File: src/rtl/p4_router_pkg.sv
// Shared constants, types and helpers for the P4 router packet-buffer blocks.
package p4_router_pkg;

    localparam int NUM_QUEUES_PER_EGR_PORT    = 8;
    localparam int DEFAULT_NUM_EGR_PORTS      = 4;
    localparam int DEFAULT_MAX_PKTS_PER_QUEUE = 512;

    // Queue-id width; never narrower than one bit so a single-queue build still has a port.
    function automatic int queue_id_w(input int num_queues);
        return (num_queues > 1) ? $clog2(num_queues) : 1;
    endfunction

    localparam int QUEUE_ID_W = queue_id_w(DEFAULT_NUM_EGR_PORTS * NUM_QUEUES_PER_EGR_PORT);

    typedef logic [QUEUE_ID_W-1:0] queue_id_t;

endpackage

File: src/rtl/p4_router_queue_counter.sv
// Saturating up/down packet counter for one egress queue, with registered empty/full flags.
module p4_router_queue_counter #(
    parameter int MAX_CNT     = 512,
    parameter int FULL_THRESH = 480,
    parameter int CNT_W       = $clog2(MAX_CNT + 1)
) (
    input  logic             clk,
    input  logic             sresetn,
    input  logic             inc,
    input  logic             dec,
    output logic [CNT_W-1:0] cnt,
    output logic             empty,
    output logic             full,
    output logic             ovf,
    output logic             udf
);

    localparam logic [CNT_W-1:0] MAX_C  = CNT_W'(MAX_CNT);
    localparam logic [CNT_W-1:0] FULL_C = CNT_W'(FULL_THRESH);

    logic [CNT_W-1:0] cnt_r;
    logic [CNT_W-1:0] next_cnt_s;
    logic             empty_r;
    logic             full_r;
    logic             ovf_s;
    logic             udf_s;

    // Next count: a simultaneous inc and dec cancel, so they never raise an error.
    always_comb begin
        next_cnt_s = cnt_r;
        ovf_s      = 1'b0;
        udf_s      = 1'b0;
        case ({inc, dec})
            2'b10: begin
                if (cnt_r == MAX_C) begin
                    ovf_s = 1'b1;
                end else begin
                    next_cnt_s = cnt_r + CNT_W'(1);
                end
            end
            2'b01: begin
                if (cnt_r == CNT_W'(0)) begin
                    udf_s = 1'b1;
                end else begin
                    next_cnt_s = cnt_r - CNT_W'(1);
                end
            end
            default: begin
                next_cnt_s = cnt_r;
            end
        endcase
    end

    // Count register; flags are derived from the next count so they land with it.
    always_ff @(posedge clk) begin
        if (!sresetn) begin
            cnt_r   <= '0;
            empty_r <= 1'b1;
            full_r  <= 1'b0;
        end else begin
            cnt_r   <= next_cnt_s;
            empty_r <= (next_cnt_s == CNT_W'(0));
            full_r  <= (next_cnt_s >= FULL_C);
        end
    end

    assign cnt   = cnt_r;
    assign empty = empty_r;
    assign full  = full_r;
    assign ovf   = ovf_s;
    assign udf   = udf_s;

endmodule

File: src/rtl/p4_router_queue_occupancy.sv
// Complete-packet occupancy per egress queue: empty/full vectors, sticky errors, status read.
module p4_router_queue_occupancy
    import p4_router_pkg::*;
#(
    parameter int NUM_EGR_PORTS      = DEFAULT_NUM_EGR_PORTS,
    parameter int NUM_QUEUES         = NUM_EGR_PORTS * NUM_QUEUES_PER_EGR_PORT,
    parameter int MAX_PKTS_PER_QUEUE = DEFAULT_MAX_PKTS_PER_QUEUE,
    parameter int FULL_THRESH        = 480,
    localparam int QID_W             = queue_id_w(NUM_QUEUES),
    localparam int PKT_CNT_W         = $clog2(MAX_PKTS_PER_QUEUE + 1)
) (
    input  logic                  clk,
    input  logic                  sresetn,
    input  logic                  enq_valid,
    input  logic                  enq_last,
    input  logic [QID_W-1:0]      enq_qid,
    input  logic                  deq_valid,
    input  logic                  deq_last,
    input  logic [QID_W-1:0]      deq_qid,
    output logic [NUM_QUEUES-1:0] queue_empty,
    output logic [NUM_QUEUES-1:0] queue_full,
    input  logic [QID_W-1:0]      stat_qid,
    output logic [PKT_CNT_W-1:0]  stat_count,
    input  logic                  err_clear,
    output logic [NUM_QUEUES-1:0] err_overflow,
    output logic [NUM_QUEUES-1:0] err_underflow
);

    if (NUM_EGR_PORTS <= 0) begin : g_chk_ports
        $error("NUM_EGR_PORTS must be greater than 0");
    end
    if (FULL_THRESH > MAX_PKTS_PER_QUEUE) begin : g_chk_thresh
        $error("FULL_THRESH must not exceed MAX_PKTS_PER_QUEUE");
    end

    logic                  enq_pkt_s;
    logic                  deq_pkt_s;
    logic [NUM_QUEUES-1:0] inc_s;
    logic [NUM_QUEUES-1:0] dec_s;
    logic [NUM_QUEUES-1:0] ovf_s;
    logic [NUM_QUEUES-1:0] udf_s;
    logic [PKT_CNT_W-1:0]  cnt_s [NUM_QUEUES];
    logic [PKT_CNT_W-1:0]  stat_mux_s;
    logic [PKT_CNT_W-1:0]  stat_count_r;
    logic [NUM_QUEUES-1:0] err_ovf_r;
    logic [NUM_QUEUES-1:0] err_udf_r;

    assign enq_pkt_s = enq_valid && enq_last;
    assign deq_pkt_s = deq_valid && deq_last;

    // Out-of-range qids match no decoder slot, so they are silently dropped.
    for (genvar q = 0; q < NUM_QUEUES; q++) begin : g_queue
        assign inc_s[q] = enq_pkt_s && (enq_qid == QID_W'(q));
        assign dec_s[q] = deq_pkt_s && (deq_qid == QID_W'(q));

        p4_router_queue_counter #(
            .MAX_CNT     (MAX_PKTS_PER_QUEUE),
            .FULL_THRESH (FULL_THRESH),
            .CNT_W       (PKT_CNT_W)
        ) u_counter (
            .clk     (clk),
            .sresetn (sresetn),
            .inc     (inc_s[q]),
            .dec     (dec_s[q]),
            .cnt     (cnt_s[q]),
            .empty   (queue_empty[q]),
            .full    (queue_full[q]),
            .ovf     (ovf_s[q]),
            .udf     (udf_s[q])
        );
    end

    // Status read mux; an unmapped address reads zero.
    always_comb begin
        stat_mux_s = '0;
        for (int q = 0; q < NUM_QUEUES; q++) begin
            if (stat_qid == QID_W'(q)) begin
                stat_mux_s = cnt_s[q];
            end else begin
                stat_mux_s = stat_mux_s;
            end
        end
    end

    // Sticky error flags and status register; a fresh error beats err_clear.
    always_ff @(posedge clk) begin
        if (!sresetn) begin
            err_ovf_r    <= '0;
            err_udf_r    <= '0;
            stat_count_r <= '0;
        end else begin
            stat_count_r <= stat_mux_s;
            if (err_clear) begin
                err_ovf_r <= ovf_s;
                err_udf_r <= udf_s;
            end else begin
                err_ovf_r <= err_ovf_r | ovf_s;
                err_udf_r <= err_udf_r | udf_s;
            end
        end
    end

    assign stat_count    = stat_count_r;
    assign err_overflow  = err_ovf_r;
    assign err_underflow = err_udf_r;

endmodule

File: config.mk
export PLATFORM = ihp-sg13g2
export DESIGN_NAME = p4_router_queue_occupancy
export DESIGN_NICKNAME = d
export VERILOG_FILES = /design/src/rtl/p4_router_pkg.sv /design/src/rtl/p4_router_queue_counter.sv /design/src/rtl/p4_router_queue_occupancy.sv
export SDC_FILE = /design/constraint.sdc
export NUM_CORES = 2
export LEC_CHECK = 0
export BUFFER_PORTS_ARGS = -buffer_cell sg13g2_buf_2
export CORE_MARGIN = 17
export CORE_UTILIZATION = 37
export DETAILED_ROUTE_END_ITERATION = 10
export GPL_TIMING_DRIVEN = 0
export SLEW_MARGIN = 10
export SYNTH_ARGS = -nofsm -noshare
export SYNTH_HDL_FRONTEND = slang
export SYNTH_SLANG_ARGS = --single-unit
File: constraint.sdc
create_clock -name clk -period 1.8 [get_ports clk]
set_clock_uncertainty 0.15 [all_clocks]
set_input_delay 0.09 -clock clk [delete_from_list [all_inputs] [get_ports clk]]
set_output_delay 0.09 -clock clk [all_outputs]
set_load 0.02 [all_outputs]
Yosys cells after proc, flatten, opt, wreduce, memory -nomap -nowiden
Index checks and enable logic that the tools add are counted.

Word-level logic and storage cells: 777. Latch bits: 0. Input bits: 22. RAM bits: 0. Memory bits (read-only): 0. Output and inout bits: 138. Memories: 0. Bits in registers: 458.

Shifts and indexed selects: 0. Muxes and demuxes: 258. Multiply operators: 0. Bitwise logic cells: 2. Eq/ne operators: 189. Divide/modulo/power cells: 0. Reduce and logical (&&, ||, !) cells: 133. Magnitude comparators: 32. Add/subtract/negate cells: 64.

Operator list (count): 2-to-1 mux 10 bit (96); zero test 10 bit (64); one-hot mux 10 bit (2 select lines) (32); adder 10 x 1 -> 10 bit, second input constant (32); equality test 10 bit, second input constant (32); >= comparator 10 x 9 -> 1 bit, second input constant (32); subtractor 10 x 1 -> 10 bit, second input constant (32); equality test 5 bit, second input constant (48); 2-to-1 mux 1 bit (128); equality test 5 x 4 -> 1 bit, second input constant (24); logical AND 1 bit (66); equality test 2 x 1 -> 1 bit, second input constant (32); equality test 2 bit, second input constant (32); 2-to-1 mux 32 bit (2); OR 32 bit (2); equality test 5 x 3 -> 1 bit, second input constant (12); equality test 5 x 2 -> 1 bit, second input constant (6); equality test 5 x 1 -> 1 bit, second input constant (3); zero test 5 bit (3).

Depth between registers and ports, before layout
Depth after elaboration: 33. Mapped depth: 13. Mapped depth without buffers: 7.

Hierarchy
A second synthesis with hierarchy kept.

Cell total of the unflattened synthesis: 4356. Area total of the unflattened synthesis: 62033.7 µm².

Modules (own cells, without submodules): p4_router_queue_counter (g_queue[0].u_counter ...) (instances 31, seq. area each 587.9 µm², area an instance 1585.7 µm², cells an instance 111); p4_router_queue_occupancy (instances 1, seq. area each 3625.2 µm², area an instance 10853.1 µm², cells an instance 762); p4_router_queue_counter (g_queue[9].u_counter) (instances 1, seq. area each 587.9 µm², area an instance 2024.7 µm², cells an instance 153).

Worst setup path before layout
OpenSTA, ideal clock, no wires.

Path type: flip-flop to flip-flop. Start: register g_queue[19].u_counter.cnt_r[1]. End: register g_queue[19].u_counter.empty_r. Required time: 1.522 ns. Path slack: 0.153 ns. Buffers on the path: 3. Clock period less this slack: 1.647 ns. Arrival: 1.369 ns. Library setup time: 0.128 ns. Cell stages (with the launch flop): 11. Cell sequence: dfrbpq_1 buf_8 nor4_1 nand4_1 buf_4 and3_1 buf_4 a21o_1 a221oi_1 nand4_1 o21ai_1.

Word-level cells in the longest chain between the ends: 4. Elaborated cells on any way between the ends: 8. Classes of those cells: add/sub: 2; eq/ne: 1; mux: 3; reduce/logical: 2.

RTL lines: start: declaration (RTL line p4_router_queue_counter.sv:21) `logic [CNT_W-1:0] cnt_r;`; start signal: assignment (RTL line p4_router_queue_counter.sv:61) `cnt_r <= next_cnt_s;`; subtractor 10 x 1 -> 10 bit, or another cell as far along (RTL line p4_router_queue_counter.sv:45) `next_cnt_s = cnt_r - CNT_W'(1);`; 2-to-1 mux 10 bit, on equally long branches (RTL line p4_router_queue_counter.sv:42, p4_router_queue_counter.sv:35); one-hot mux 10 bit (2 select lines) * (RTL line p4_router_queue_counter.sv:33) `case ({inc, dec})`; zero test 10 bit * (RTL line p4_router_queue_counter.sv:62) `empty_r <= (next_cnt_s == CNT_W'(0));`; end signal: assignment (RTL line p4_router_queue_counter.sv:62); end: declaration (RTL line p4_router_queue_counter.sv:23) `logic empty_r;`.

Every way passes the cells marked *; elsewhere a longest branch is shown, timed or not. A chain may end at the register's enable or synchronous reset.

Worst setup path after layout
Start: input deq_qid[1]. End: register g_queue[12].u_counter.cnt_r[8].

Word-level cells in the longest chain between the ends: 4. Elaborated cells on any way between the ends: 5. Classes of those cells: eq/ne: 3; mux: 1; reduce/logical: 1.

RTL lines: start: declaration (RTL line p4_router_queue_occupancy.sv:19) `input logic [QID_W-1:0] deq_qid,`; equality test 5 x 4 -> 1 bit * (RTL line p4_router_queue_occupancy.sv:54) `assign dec_s[q] = deq_pkt_s && (deq_qid == QID_W'(q));`; logical AND 1 bit * (RTL line p4_router_queue_occupancy.sv:54); equality test 2 x 1 -> 1 bit / equality test 2 bit (equally long branches) (RTL line p4_router_queue_counter.sv:33); one-hot mux 10 bit (2 select lines) * (RTL line p4_router_queue_counter.sv:33); end signal: assignment (RTL line p4_router_queue_counter.sv:61); end: declaration (RTL line p4_router_queue_counter.sv:21).

Marks and branches as above.

==> run_results.csv <==
group,metric,value,unit
status,status,"finished with violations",
status,violations,"fanout limit, setup timing",
global_route,grt_overflow,0,
cts,cts-root-buf,"buf_16",
cells_and_area,finalCoreUtilization,48.5,%
cells_and_area,multiInputGateArea,41000,um2
worst_setup_path,cp_max_fo,8,
yosys,syn_area,70300,um2
cts,cts_buffers,75,
worst_setup_path,cp.required,1880,ps
pwr,pwr_density_cell,290,nW/um2
global_route,track_usage,14.7,%
global_route,antenna_found_initial,5,
cts,cts_tree,"done",
sta,relSlewSlack,75.0,%
routing,drt_iter0_drc,6623,
worst_setup_path,cp-end-kind,"flop",
worst_setup_path,critical_path_class,"input port to flop",
sta,rsz0062_at_grt,"yes",
yosys,syn_area_per_cell,13.0,um2
floorplan,rows,114,
place,numPortBuffers,147,
global_route,grt_pass1_wl,361000,um
yosys,ys_seq_area_share,31.9,%
cells_and_area,drive_above_1_share,18.8,%
routing,dr.pass1.iters,8,
sta,drv_fanout,2,
yosys,synth_top_area_share,31.9,%
cells_and_area,instances_no_fill,6991,
cells_and_area,area_growth,29.3,%
sta,hold_violations,0,
worst_setup_path,crit_path_max_incr_delay,230,ps
worst_setup_path,cp.arrival,2140,ps
floorplan,num_tap_cells,0,
sta,fin_setup_tns,-3880,ps
floorplan,io_pins,160,
job,maxCapViolations,0,
routing,routed_via_density,7.04,
yosys,yosys_register_bits,458,
routing,postRouteAntennaNets,0,
place,routabilityCongestion,0.703,
yosys,yosysWarnings,1,
sta,fmax,0.486,GHz
worst_setup_path,path_cells,"buf_2 -> buf_2 -> or2_1 -> buf_2 -> buf_4 -> nor3_2 -> buf_1 -> buf_1 -> buf_1 -> nor4_2 -> buf_1 -> nor2_2 -> o21ai_1 -> buf_1 -> buf_1 -> buf_1 -> buf_1 -> buf_1 -> buf_1 -> nor2b_1",
yosys,synthesis.instances,5422,
worst_setup_path,cp_common_cell,"buf_1",
global_route,grt_max_degree,17,
routing,vias,49203,
worst_hold_path,hold_path_class,"input port to flop",
yosys,synth_top_cell_by_area,"dfrbpq_1",
worst_setup_path,crit_buf_inv,14,
pwr,total_leakage_power,6560,nW
yosys,yosysMostFrequentCell,"buf_1",
global_route,grt_pass1_vias,43530,
cells_and_area,regArea,22600,um2
yosys,synth_cell_types,36,
yosys,yosys-top-cells-area,"dfrbpq_1 (32%), buf_1 (7.5%), nor2_1 (5.2%)",
cells_and_area,filler_cell_count,11327,
worst_setup_path,cpLargestDelayFamily,"buffers and inverters",
sta,tightest_slew,628,ps
worst_setup_path,start_kind,"input port",
cts,htreeDepth,4,
sta,setup_viol,60,
cts,clk_pin_slew_worst_paths,30,ps
cts,clk_latency,360,ps
floorplan,dieArea,221000,um2
cts,clkSinkCount,458,
routing,wire_per_inst,38.2,um
worst_setup_path,crit_path_top_delay_cell,"nor4_2",
pwr,ir_worst_vdd,18.1,mV
place,preCtsSetupSlack,-2200,ps
cts,cts_buffer_depth,3,
routing,drc_errors,0,
yosys,synthTopCellsByCount,"buf_1 (723), nor2_1 (506), dfrbpq_1 (458), o21ai_1 (323), a21oi_1 (307)",
floorplan,die_h,470,um
sta,slew_viol_final,0,
sta,setup_ws,-260,ps
floorplan,core-area,188000,um2
routing,routed_wirelength,267000,um
place,hpwl,205000,um
place,placedCellCount,6433,
floorplan,die_x,470,um
yosys,synthFlopType,"dfrbpq_1",
cells_and_area,fin_nets,7005,
sta,period_needed,2060,ps
sta,period_share,114,%
floorplan,start_util,37.5,%
sta,hold-worst-slack,87.0,ps
-- placed cells by master (no fill, tap or decap), drive strengths merged, types with 46 or more instances in the layout --
cell,Yosys,routed
a21o,93,93
a21oi,307,307
a221oi,128,128
a22oi,259,259
and2,186,186
and3,92,92
and4,46,46
buf,957,2062
dfrbpq,458,458
inv,159,159
mux2,100,100
nand2,286,286
nand2b,82,82
nand3,277,277
nand3b,85,85
nand4,273,273
nor2,510,510
nor2b,71,71
nor3,322,322
nor4,172,172
o21ai,323,323
or2,64,64
or4,54,54
tiehi,1,458
xnor2,68,68
-- worst paths after layout --
kind	startpoint	endpoint	slack [ps]	depth (start not counted)
max	deq_qid[1]	g_queue[12].u_counter.cnt[8]	-260	20
min	sresetn	g_queue[4].u_counter.cnt[8]	90	5
max reg2reg	g_queue[12].u_counter.cnt[2]	g_queue[12].u_counter.cnt[8]	-230	15
min reg2reg	err_overflow[24]	err_overflow[24]	150	2
-- area by class of cell --
| class | count | area share (%) |
|---|---|---|
| buffer | 745 | 7.77 |
| antenna | 3 | 0.0180 |
| multi-input combinational | 3847 | 45.1 |
| clock buffer | 82 | 4.09 |
| sequential | 458 | 24.9 |
| timing repair buffer | 1239 | 13.6 |
| inverter | 159 | 0.964 |
| tie | 458 | 3.66 |
-- kinds of logic after synthesis --
kind of cell	after synthesis	synth area share [%]
simple gates	2553	34.8
buf+inv	1116	12.4
flops	458	31.9
other cells	1	0.0103
xor+xnor	80	1.65
mux	104	2.80
compound gates	1110	16.4
-- tightest hold or removal path, delay by kind of cell --
| kind | cells | cell delay (ps) |
|---|---|---|
| buf+inv | 2 | 260 |
| simple gates | 1 | 60 |
| compound gates | 2 | 120 |
-- power breakdown --
| group | internal (W) | total, W | switching (W) |
|---|---|---|---|
| sequential | 0.0139 | 0.0139 | 0.0000399 |
| clock | 0.00662 | 0.0101 | 0.00351 |
| combinational | 0.000805 | 0.00231 | 0.00151 |
| total | 0.0213 | 0.0264 | 0.00506 |
-- sequential cells by signal, summed over array words and instances, names as in the netlist --
| signal | cells |
|---|---|
| g_queue.u_counter.cnt | 320 |
| g_queue.u_counter.empty | 32 |
| err_overflow | 32 |
| stat_count | 10 |
| err_underflow | 32 |
| g_queue.u_counter.full | 32 |
-- per-layer routing --
layer / global-route usage (%) / wire length [um] / up-vias
Metal1: - / - / 22107
Metal2: 31.0 / 103000 / 22231
Metal3: 22.8 / 110000 / 4234
Metal4: 4.81 / 43100 / 631
Metal5: 1.50 / 10800 / -
-- per-stage QoR --
step,power (W),cell area (um2)
final,0.0264,90900
after global placement,0.0157,75000
after global routing,0.0270,90900
after detailed placement,0.0159,77900
after CTS,0.0261,86300
after floorplan,0.0151,73600
-- repair_timing --
item | in CTS | in global routing
endpoints found under the hold margin | 4 | 0
setup endpoints to repair | 362 | 97
resized for setup | 645 | 516
setup buffers | 314 | 396
pin swaps | 250 | 393
hold buffers | 4 | 0
No activity file was read; power rests on OpenSTA's default activity.
